File: config.mk
export PLATFORM = asap7
export DESIGN_NAME = pool_binary_2x2
export DESIGN_NICKNAME = d
export VERILOG_FILES = /design/src/rtl/pool_binary_2x2.sv
export SDC_FILE = /design/constraint.sdc
export NUM_CORES = 1
export LEC_CHECK = 0
export BUFFER_PORTS_ARGS = -buffer_cell BUFx3_ASAP7_75t_R
export CORE_MARGIN = 1
export CORE_UTILIZATION = 52
export CORNER = BC
export DETAILED_ROUTE_END_ITERATION = 7
export HOLD_SLACK_MARGIN = 2.0
export PLACE_DENSITY_LB_ADDON = 0.15
export SYNTH_ARGS = -nofsm -noshare
export SYNTH_HDL_FRONTEND = slang
export SYNTH_SLANG_ARGS = --single-unit
File: constraint.sdc
# times in ps, capacitances in fF
create_clock -name clk -period 190 [get_ports clk]
set_input_delay 38 -clock clk [delete_from_list [all_inputs] [get_ports clk]]
set_output_delay 38 -clock clk [all_outputs]
set_load 0.5 [all_outputs]
File: src/rtl/pool_binary_2x2.sv
// 2x2 binary pooling engine: streams header/row records from the conv SRAM and writes N/2-wide pooled records.
// Define POOL_MAJORITY_EN to pool by 2-of-4 majority instead of the default OR.
module pool_binary_2x2 (
    input  logic        clk,
    input  logic        reset_b,
    input  logic        dut_run,
    output logic        dut_busy,
    output logic [11:0] dut_sram_read_address,
    input  logic [15:0] sram_dut_read_data,
    output logic [11:0] dut_sram_write_address,
    output logic [15:0] dut_sram_write_data,
    output logic        dut_sram_write_enable
);

    typedef enum logic [2:0] {IDLE, HDR, ROW_A, ROW_B, WR, TERM} state_t;

    state_t      state_q, state_d;
    logic        busy_q, busy_d;
    logic [11:0] rd_addr_q, rd_addr_d;
    logic [11:0] wr_ptr_q, wr_ptr_d;
    logic [11:0] waddr_q, waddr_d;
    logic [15:0] wdata_q, wdata_d;
    logic        we_q, we_d;
    logic [2:0]  half_q, half_d;
    logic [2:0]  pairs_q, pairs_d;
    logic [15:0] r0_q, r0_d;

    logic [7:0]  pool_bits;
    logic [7:0]  half_mask;
    logic [15:0] pooled_word;
    logic        hdr_valid;

    // r0_q holds the even row; the odd row is on the read bus during ROW_B.
    for (genvar gi = 0; gi < 8; gi++) begin : g_pool
        logic a, b, c, d;
        assign a = r0_q[2*gi];
        assign b = r0_q[2*gi+1];
        assign c = sram_dut_read_data[2*gi];
        assign d = sram_dut_read_data[2*gi+1];
`ifdef POOL_MAJORITY_EN
        assign pool_bits[gi] = (a & b) | (a & c) | (a & d) | (b & c) | (b & d) | (c & d);
`else
        assign pool_bits[gi] = a | b | c | d;
`endif
    end

    assign half_mask   = (8'd1 << half_q) - 8'd1;
    assign pooled_word = {8'h00, pool_bits & half_mask};
    assign hdr_valid   = (sram_dut_read_data == 16'd8) || (sram_dut_read_data == 16'd10) ||
                         (sram_dut_read_data == 16'd14);

    // Read address runs one word ahead of the data bus; it only pauses in ROW_B.
    always_comb begin
        state_d   = state_q;
        busy_d    = busy_q;
        rd_addr_d = rd_addr_q;
        wr_ptr_d  = wr_ptr_q;
        waddr_d   = waddr_q;
        wdata_d   = wdata_q;
        we_d      = 1'b0;
        half_d    = half_q;
        pairs_d   = pairs_q;
        r0_d      = r0_q;
        case (state_q)
            IDLE: begin
                if (dut_run) begin
                    state_d   = HDR;
                    busy_d    = 1'b1;
                    rd_addr_d = 12'd1;
                    wr_ptr_d  = 12'd0;
                end
            end
            HDR: begin
                we_d     = 1'b1;
                waddr_d  = wr_ptr_q;
                wr_ptr_d = wr_ptr_q + 12'd1;
                if (hdr_valid) begin
                    half_d    = sram_dut_read_data[3:1];
                    pairs_d   = sram_dut_read_data[3:1];
                    wdata_d   = {13'd0, sram_dut_read_data[3:1]};
                    rd_addr_d = rd_addr_q + 12'd1;
                    state_d   = ROW_A;
                end else begin
                    wdata_d = 16'h00FF;
                    state_d = TERM;
                end
            end
            ROW_A: begin
                r0_d      = sram_dut_read_data;
                rd_addr_d = rd_addr_q + 12'd1;
                state_d   = ROW_B;
            end
            ROW_B: begin
                we_d     = 1'b1;
                waddr_d  = wr_ptr_q;
                wdata_d  = pooled_word;
                wr_ptr_d = wr_ptr_q + 12'd1;
                pairs_d  = pairs_q - 3'd1;
                state_d  = WR;
            end
            WR: begin
                rd_addr_d = rd_addr_q + 12'd1;
                state_d   = (pairs_q != 3'd0) ? ROW_A : HDR;
            end
            TERM: begin
                busy_d    = 1'b0;
                rd_addr_d = 12'd0;
                state_d   = IDLE;
            end
            default: state_d = IDLE;
        endcase
    end

    always_ff @(posedge clk or negedge reset_b) begin
        if (!reset_b) begin
            state_q   <= IDLE;
            busy_q    <= 1'b0;
            rd_addr_q <= 12'd0;
            wr_ptr_q  <= 12'd0;
            waddr_q   <= 12'd0;
            wdata_q   <= 16'd0;
            we_q      <= 1'b0;
            half_q    <= 3'd0;
            pairs_q   <= 3'd0;
            r0_q      <= 16'd0;
        end else begin
            state_q   <= state_d;
            busy_q    <= busy_d;
            rd_addr_q <= rd_addr_d;
            wr_ptr_q  <= wr_ptr_d;
            waddr_q   <= waddr_d;
            wdata_q   <= wdata_d;
            we_q      <= we_d;
            half_q    <= half_d;
            pairs_q   <= pairs_d;
            r0_q      <= r0_d;
        end
    end

    assign dut_busy               = busy_q;
    assign dut_sram_read_address  = rd_addr_q;
    assign dut_sram_write_address = waddr_q;
    assign dut_sram_write_data    = wdata_q;
    assign dut_sram_write_enable  = we_q;

endmodule

======== After elaboration in Yosys (flattened, before gate mapping) ========
Cells that the tools add are included.
W data, S select, Z words.
storage, ports and cells
  input bits .............................. 19
  logic and storage cells ................. 81
  output and inout port bits .............. 42
  flip-flop bits (word level) ............. 79
operators by class
  reductions and logical operators ........ 15
  equality and inequality tests ........... 10
  shift-type cells ........................ 1
  multiplexer cells ....................... 16
  add/subtract/negate cells ............... 4
  bitwise gates (word level) .............. 25
operator list
  operator                 count
  $eq A16 B4 Y1 const B    3
  $pmux W12 S4             1
  $mux W12                 3
  $pmux W16 S2             1
  $add A12 B1 Y12 const B  2
  $or A1 B1 Y1             24
  $pmux W12 S2             1
  $pmux W3 S5              1
  $mux W3                  3
  $and A8 B8 Y8            1
  $mux W8                  1
  $reduce_and A2 Y1        4
  $shl A1 B3 Y8 const A    1
  $sub A8 B1 Y8 const B    1
  $eq A3 B2 Y1 const B     2
  $eq A3 B3 Y1 const B     2
  $pmux W3 S2              1
  $reduce_bool A2 Y1       3
  $ne A2 B2 Y1 const B     2
  $reduce_bool A4 Y1       1
  $reduce_or A2 Y1         2
  $eq A3 B1 Y1 const B     1
  $logic_not A3 Y1         1
  $reduce_and A3 Y1        1
  6 further kinds          8

======== Longest topological paths before layout ========
Gate-level depths: netlist (run 1).
  word-level depth ........................ 5
  mapped depth ............................ 7

======== Worst setup path after synthesis (run 1) ========
OpenSTA, ideal clock, no wires.
  kind .................................... register to register
  start ................................... register rd_addr_q[1], in the netlist dut_sram_read_address[1]
  end ..................................... register rd_addr_q[10], in the netlist dut_sram_read_address[10]
  arrival ................................. 184.6 ps
  period minus slack after synthesis ...... 199.8 ps
  stages on the path, launching flop included .. 7
  setup time .............................. 15.1 ps
  path slack .............................. -9.8 ps
  required time ........................... 174.9 ps
  cells stage by stage .................... DFFASRHQNx1 -> BUFx6f -> OR4x2 -> OR4x1 -> OR4x1 -> OR3x1 -> AOI21x1
on the way
  cells in the longest elaborated chain, start to end .. 3
RTL lines
  item                    line         RTL
  start, declared         19           logic [11:0] rd_addr_q, rd_addr_d;
  start signal, assigned  129          rd_addr_q <= rd_addr_d;
  $add A12 B1 Y12 *       81, 90, 102
  $mux W12                77           if (hdr_valid) begin
  $pmux W12 S4 *          64           case (state_q)
Mark *: on every way between the ends. The rest lies on a longest branch, timed or not. The select of a mux whose other input is x is not followed.
A chain may end at the register's enable or synchronous reset.

======== Worst setup path in the final report (run 1) ========
  start ................................... register rd_addr_q[2], in the netlist dut_sram_read_address[2]
  end ..................................... register rd_addr_q[11], in the netlist dut_sram_read_address[11]
Same word-level chain as after synthesis.

==> results of run 1 <==
[power groups by stage]
stage          registers, mW  logic (mW)  clock network, mW
4_1_cts                0.839        1.45              0.374
6_report               0.840        1.51              0.371
3_5_place_dp           0.855        1.43                  0
2_1_floorplan          0.866        1.03                  0
5_1_grt                0.848        1.58              0.392
3_3_place_gp           0.853        1.42                  0
[final cells by class]
type | instances | area [sq um]
clock buffer | 14 | 1.55
tap | 74 | 2.16
sequential | 69 | 26.2
tie | 77 | 3.37
multi-input combinational | 231 | 23.7
timing repair buffer | 122 | 10.8
inverter | 53 | 2.36
fill | 560 | 30.8
[worst paths after layout]
kind	from	end	depth (start not counted)
worst max-delay path	dut_sram_read_address[2]$_DFFE_PN0P_	dut_sram_read_address[11]$_DFFE_PN0P_	6
worst min-delay path	sram_dut_read_data[3]	r0_q[3]$_DFFE_PN0P_	2
worst max register to register	dut_sram_read_address[2]$_DFFE_PN0P_	dut_sram_read_address[11]$_DFFE_PN0P_	6
worst min register to register	dut_sram_write_data[2]$_DFFE_PN0P_	dut_sram_write_data[2]$_DFFE_PN0P_	1
max in group asynchronous	reset_b	dut_sram_write_address[10]$_DFFE_PN0P_	3
min in group asynchronous	reset_b	dut_sram_write_address[5]$_DFFE_PN0P_	2
[placed cells by master (no fill, tap or decap), types with 4 or more instances in the layout]
cell type | synthesis | routed
BUFx3 | 2 | 109
XOR2x2 | 5 | 5
BUFx2 | 20 | 18
TIEHIx1 | 1 | 69
AOI21x1 | 4 | 4
AND3x1 | 15 | 15
OR4x1 | 12 | 12
DFFASRHQNx1 | 69 | 69
AND2x2 | 11 | 11
NAND2x1 | 34 | 32
AND4x1 | 4 | 4
AO32x1 | 5 | 5
INVx1 | 52 | 52
AND5x1 | 4 | 4
BUFx6f | 2 | 5
OR3x1 | 15 | 14
NOR2x1 | 27 | 27
AO21x1 | 26 | 26
TIELOx1 | 1 | 8
OAI21x1 | 6 | 6
OR2x2 | 5 | 5
OA21x2 | 23 | 24
OA211x2 | 9 | 9
AO221x1 | 5 | 5
OAI22x1 | 5 | 5
[cell usage after synthesis (9+ instances only)]
library cell   n  area, sq um
AND3x1        15         1.31
OA211x2        9         1.05
OA21x2        23         2.35
AO21x1        26         2.27
NAND2x1       34         2.97
OR3x1         15         1.31
AND2x2        11        0.962
DFFASRHQNx1   69         26.2
INVx1         52         2.27
OR4x1         12         1.22
NOR2x1        27         2.36
BUFx2         20         1.46
[what timing repair did]
item / in CTS / in global routing
endpoints found under the hold margin: 16 / 7
hold buffers: 1 / 7
setup endpoints to repair: 6 / 19
gates cloned: 1 / 1
pin swaps: 4 / 8
gates resized for setup: 2 / 4
setup buffers: 3 / 11
[worst max-delay path: stages, from the launching register on]
cell and delay, ps:
DFFASRHQNx1 46, OR4x2 39, BUFx3 17, OR4x1 30, OA22x2 20, OR3x1 21
AO21x1 15
[metal layers]
metal  GRT usage  part of all wire  vias up
M4        0.0210             0.098       49
M2         0.204              0.36     2256
M5        0.0361             0.043        0
M7             0                 0        -
M1             -                 -     1565
M3         0.181              0.50      262
M6             0                 0        0
[flip-flops by register name, summed over array words and instances, names as in the netlist]
signal / count
r0_q: 14
wr_ptr_q: 12
half_q: 3
dut_sram_write_data: 8
pairs_q: 3
dut_busy: 1
dut_sram_write_enable: 1
dut_sram_read_address: 12
dut_sram_write_address: 12
state_q: 3
[kinds of logic after synthesis]
logic type               share of synthesized area
other                                      0.00163
buffers and inverters                       0.0795
flip-flops                                   0.487
adder cells (fa/ha/maj)                    0.00244
XOR/XNOR                                    0.0149
AND/OR/NAND/NOR                              0.229
AO/OA/AOI/OAI                                0.185
==> flow_metrics.py, run 1 <==
metrics = {
    "clock_network": {
        "clkTransAtPathRegs_ps": 24,
        "clk_latency_ps": 46,
        "cts_max_level": 3,
        "cts.path.max_buffers": 2,
        "clockRootBuffer": "BUFx2",
        "cts_tree": "built",
        "numCtsBuffers": 9,
        "clock-sinks": 69,
    },
    "logic_synthesis": {
        "yosys_warnings": 1,
        "avgSynthCellArea_sq_um": 0.142,
        "yosysUniqueCellTypes": 37,
        "ys.flop_type": "DFFASRHQNx1",
        "seq_area_frac_synth": 0.487,
        "async_reset_ff_frac": 1.00,
        "netlist_area_sq_um": 53.7,
        "netlist_instances": 377,
        "synth_seq_cells": 69,
    },
    "floorplanning": {
        "rows": 37,
        "ios": 61,
        "die_h_um": 12.2,
        "fp.coreArea_sq_um": 101,
        "start_util": 0.532,
        "dieArea_sq_um": 148,
        "dieWidth_um": 12.2,
    },
    "power_and_ir_drop": {
        "power_mw": 2.72,
        "p_int_mw": 1.73,
        "leakagePower_nw": 37.4,
        "seqPwrFrac": 0.309,
        "p_switching_mw": 0.993,
        "power.density_nw_per_um2": 38800,
        "p_clk_frac": 0.137,
        "combPwrFrac": 0.555,
        "worst_ir_drop_vdd_uv": 13000,
        "swShare": 0.365,
    },
    "sta": {
        "rsz0062_at_grt": "yes",
        "final-setup-viol-count": 1,
        "worst_slack_ps": -1.79,
        "hold_slack_ps": 6.30,
        "hold_viol_final": 0,
        "finalClockSkew_ps": 3.71,
        "tns_ps": -1.79,
        "slew_violations": 0,
        "max_freq_mhz": 5210,
        "relSlewSlack": 0.726,
        "tightest_slew_ps": 87.5,
        "min_period_over_period": 1.01,
        "fin_crit_ps": 192,
    },
    "drt": {
        "vias_per_cell": 6.46,
        "drc": 0,
        "wl_per_cell_um": 1.69,
        "vias": 4132,
        "drt-initial-drc-count": 137,
        "wl_m4_um": 106,
        "wirelength_mm": 1.08,
        "route.m3.wl_um": 540,
        "drt_first_pass_iters": 2,
        "wl_m2_um": 388,
        "ant_nets": 0,
    },
    "critical_path": {
        "setup.worst_path.end_class": "flip-flop",
        "crit_required_ps": 233,
        "cp_max_fo": 5,
        "critPathKind": "reg2reg",
        "critPathArrivalTime_ps": 235,
        "start_kind": "flip-flop",
        "rrSetupSlack_ps": -2,
    },
    "cells_and_area": {
        "post-route-util": 0.695,
        "syn2layout_area_growth_pct": 30.5,
        "drive_gt1_frac": 0.362,
        "fin_area_sq_um": 70.1,
        "n_antenna_cell": 0,
        "nNetsFinal": 582,
        "instances_no_fill": 640,
    },
    "placement": {
        "dp_cells": 602,
        "place_area_sq_um": 66.2,
        "port_buffers": 52,
        "place.gp.congestion": 0.536,
        "dp_hpwl_um": 772,
        "place_ws_ps": -10.0,
    },
    "global_routing": {
        "grt_pass1_wl_mm": 1.74,
        "first_global_vias": 3875,
        "grt_start_max_net_pins": 34,
        "grt.overflow.total": 0,
        "track_usage": 0.0898,
    },
    "min_path": {
        "hold_class": "in2reg",
    },
    "run": {
        "cap_violations": 0,
    },
    "run_status": {
        "violations": "negative setup slack",
        "outcome": "finished with violations",
    },
}
No activity file was read; power rests on OpenSTA's default activity.
==> run 2, diff against run 1 <==
BUFFER_PORTS_ARGS = not set   (was -buffer_cell BUFx3_ASAP7_75t_R)
CORE_UTILIZATION = 57   (was 52)
DONT_BUFFER_PORTS = 1   (was not set)
SETUP_SLACK_MARGIN = 2.0   (was not set)
==> flow_metrics.py, run 2 (synthesis results as in run 1) <==
metrics = {
    "run_status": {
        "outcome": "finished with violations",
        "violations": "negative setup slack",
    },
    "sta": {
        "max_freq_mhz": 5250,
        "hold_viol_final": 0,
        "rsz0062_at_grt": "yes",
        "finalClockSkew_ps": 4.38,
        "final-setup-viol-count": 1,
        "worst_slack_ps": -0.409,
        "tns_ps": -0.409,
        "tightest_slew_ps": 226,
        "min_period_over_period": 1.00,
        "slew_violations": 0,
        "relSlewSlack": 0.293,
        "fin_crit_ps": 190,
    },
    "drt": {
        "ant_nets": 0,
        "vias_per_cell": 6.65,
        "wirelength_mm": 1.05,
        "vias": 3928,
        "wl_per_cell_um": 1.77,
        "drc": 0,
        "drt_first_pass_iters": 4,
        "drt-initial-drc-count": 117,
    },
    "floorplanning": {
        "rows": 35,
        "die_h_um": 11.7,
        "dieWidth_um": 11.7,
        "ios": 61,
        "fp.coreArea_sq_um": 91.3,
        "start_util": 0.588,
        "dieArea_sq_um": 137,
    },
    "placement": {
        "place.gp.congestion": 0.548,
        "dp_hpwl_um": 724,
        "port_buffers": 0,
    },
    "power_and_ir_drop": {
        "p_switching_mw": 0.972,
        "p_int_mw": 1.60,
        "swShare": 0.379,
        "power_mw": 2.57,
        "combPwrFrac": 0.528,
        "worst_ir_drop_vdd_uv": 11200,
        "seqPwrFrac": 0.328,
        "power.density_nw_per_um2": 39100,
        "p_clk_frac": 0.144,
        "leakagePower_nw": 33.6,
    },
    "cells_and_area": {
        "largest_reg_flops": 14,
        "nNetsFinal": 536,
        "n_antenna_cell": 0,
        "fillers": 492,
        "register_area_sq_um": 26.2,
        "drive_gt1_frac": 0.307,
        "top_register": "r0_q",
        "multiInputGateArea_sq_um": 23.5,
        "syn2layout_area_growth_pct": 22.1,
        "most-common-layout-cells": "DFFASRHQNx1 (69), TIEHIx1 (69), INVx1 (52)",
    },
    "global_routing": {
        "grt_start_max_net_pins": 70,
        "first_global_vias": 3707,
        "track_usage": 0.0955,
        "grt.overflow.total": 0,
        "grt_pass1_wl_mm": 1.71,
    },
    "clock_network": {
        "clockRootBuffer": "BUFx2",
        "cts_max_level": 3,
        "clkTransAtPathRegs_ps": 26,
        "clk_latency_ps": 47,
        "clock-sinks": 69,
        "cts_tree": "built",
        "numCtsBuffers": 9,
        "cts.path.max_buffers": 2,
    },
    "critical_path": {
        "setup.worst_path.end_class": "flip-flop",
        "start_kind": "flip-flop",
        "critPathArrivalTime_ps": 224,
        "cp_max_fo": 4,
        "critPathKind": "reg2reg",
        "crit_required_ps": 224,
    },
    "min_path": {
        "hold_class": "in2reg",
    },
    "run": {
        "cap_violations": 0,
    },
}
==> run 2: changes by cell type in the layout (fill, tap and decap cells not counted), sizes merged <==
| cell | before | now |
|---|---|---|
| OA21 | 24 | 23 |
| BUF | 136 | 90 |
| INV | 53 | 55 |
==> run 2: worst max-delay path, cell delays in order (launching register included) <==
cell and delay (ps):
DFFASRHQNx1 46, OR4x2 38, BUFx3 16, OR4x1 30, NOR2x1 11, AND4x1 23, AO21x1 12
==> run 2: final cells by class <==
class,instances,area share
clock buffers,13,0.0209
flip-flops and latches,69,0.399
repair buffers,77,0.101
clock inverters,2,0.00267
tie cells,77,0.0513
multi-input cells,230,0.358
inverters,53,0.0362
well taps,70,0.0311
==> run 2: metal layers <==
layer,share of wire,vias up,global-route usage,routed length [um]
M1,-,1473,-,-
M2,0.35,2194,0.208,366
M3,0.51,214,0.200,537
M4,0.098,47,0.0300,103
M5,0.039,0,0.0292,41
M6,0,0,0,0
M7,0,-,0,0
==> run 2: repair_timing <==
action | 4_1_cts | 5_1_grt
endpoints found under the hold margin | 88 | 4
hold buffers | 24 | 3
endpoints found under the setup margin | 9 | 16
pin swaps | 0 | 8
setup buffers | 3 | 10
gates cloned | 1 | 0
gates resized for setup | 2 | 4
==> run 2: power groups by stage <==
stage | Combinational [mW] | Clock [mW] | Sequential [mW]
final | 1.36 | 0.369 | 0.842
after global routing | 1.42 | 0.388 | 0.853
after floorplan | 1.03 | 0 | 0.866
after detailed placement | 1.23 | 0 | 0.858
after CTS | 1.31 | 0.370 | 0.843
after global placement | 1.21 | 0 | 0.854
==> run 2: worst paths after layout <==
path,startpoint,endpoint,slack (ps),depth (start not counted)
max,dut_sram_read_address[1]$_DFFE_PN0P_,dut_sram_read_address[11]$_DFFE_PN0P_,-0.4,6
min,sram_dut_read_data[1],r0_q[1]$_DFFE_PN0P_,4,2
max reg2reg,dut_sram_read_address[1]$_DFFE_PN0P_,dut_sram_read_address[11]$_DFFE_PN0P_,-0.4,6
min reg2reg,dut_sram_write_data[2]$_DFFE_PN0P_,dut_sram_write_data[2]$_DFFE_PN0P_,40,1
max in group asynchronous,reset_b,dut_sram_read_address[5]$_DFFE_PN0P_,108,1
min in group asynchronous,reset_b,dut_sram_write_address[5]$_DFFE_PN0P_,34,1
==> run 2: metrics by stage <==
stage | setup slack [ps] | hold WS [ps] | util | cell area (sq um) | std cells
after global routing | -2.47 | 1.56 | 0.718 | 65.6 | 591
after CTS | 0.748 | 2.90 | 0.704 | 64.3 | 578
after global placement | 0.113 | 22.5 | 0.663 | 60.6 | 535
after detailed placement | -0.950 | 22.5 | 0.663 | 60.6 | 535
final | -0.409 | 4.21 | 0.718 | 65.6 | 591
after floorplan | -6.73 | 21.1 | - | 57.1 | 452
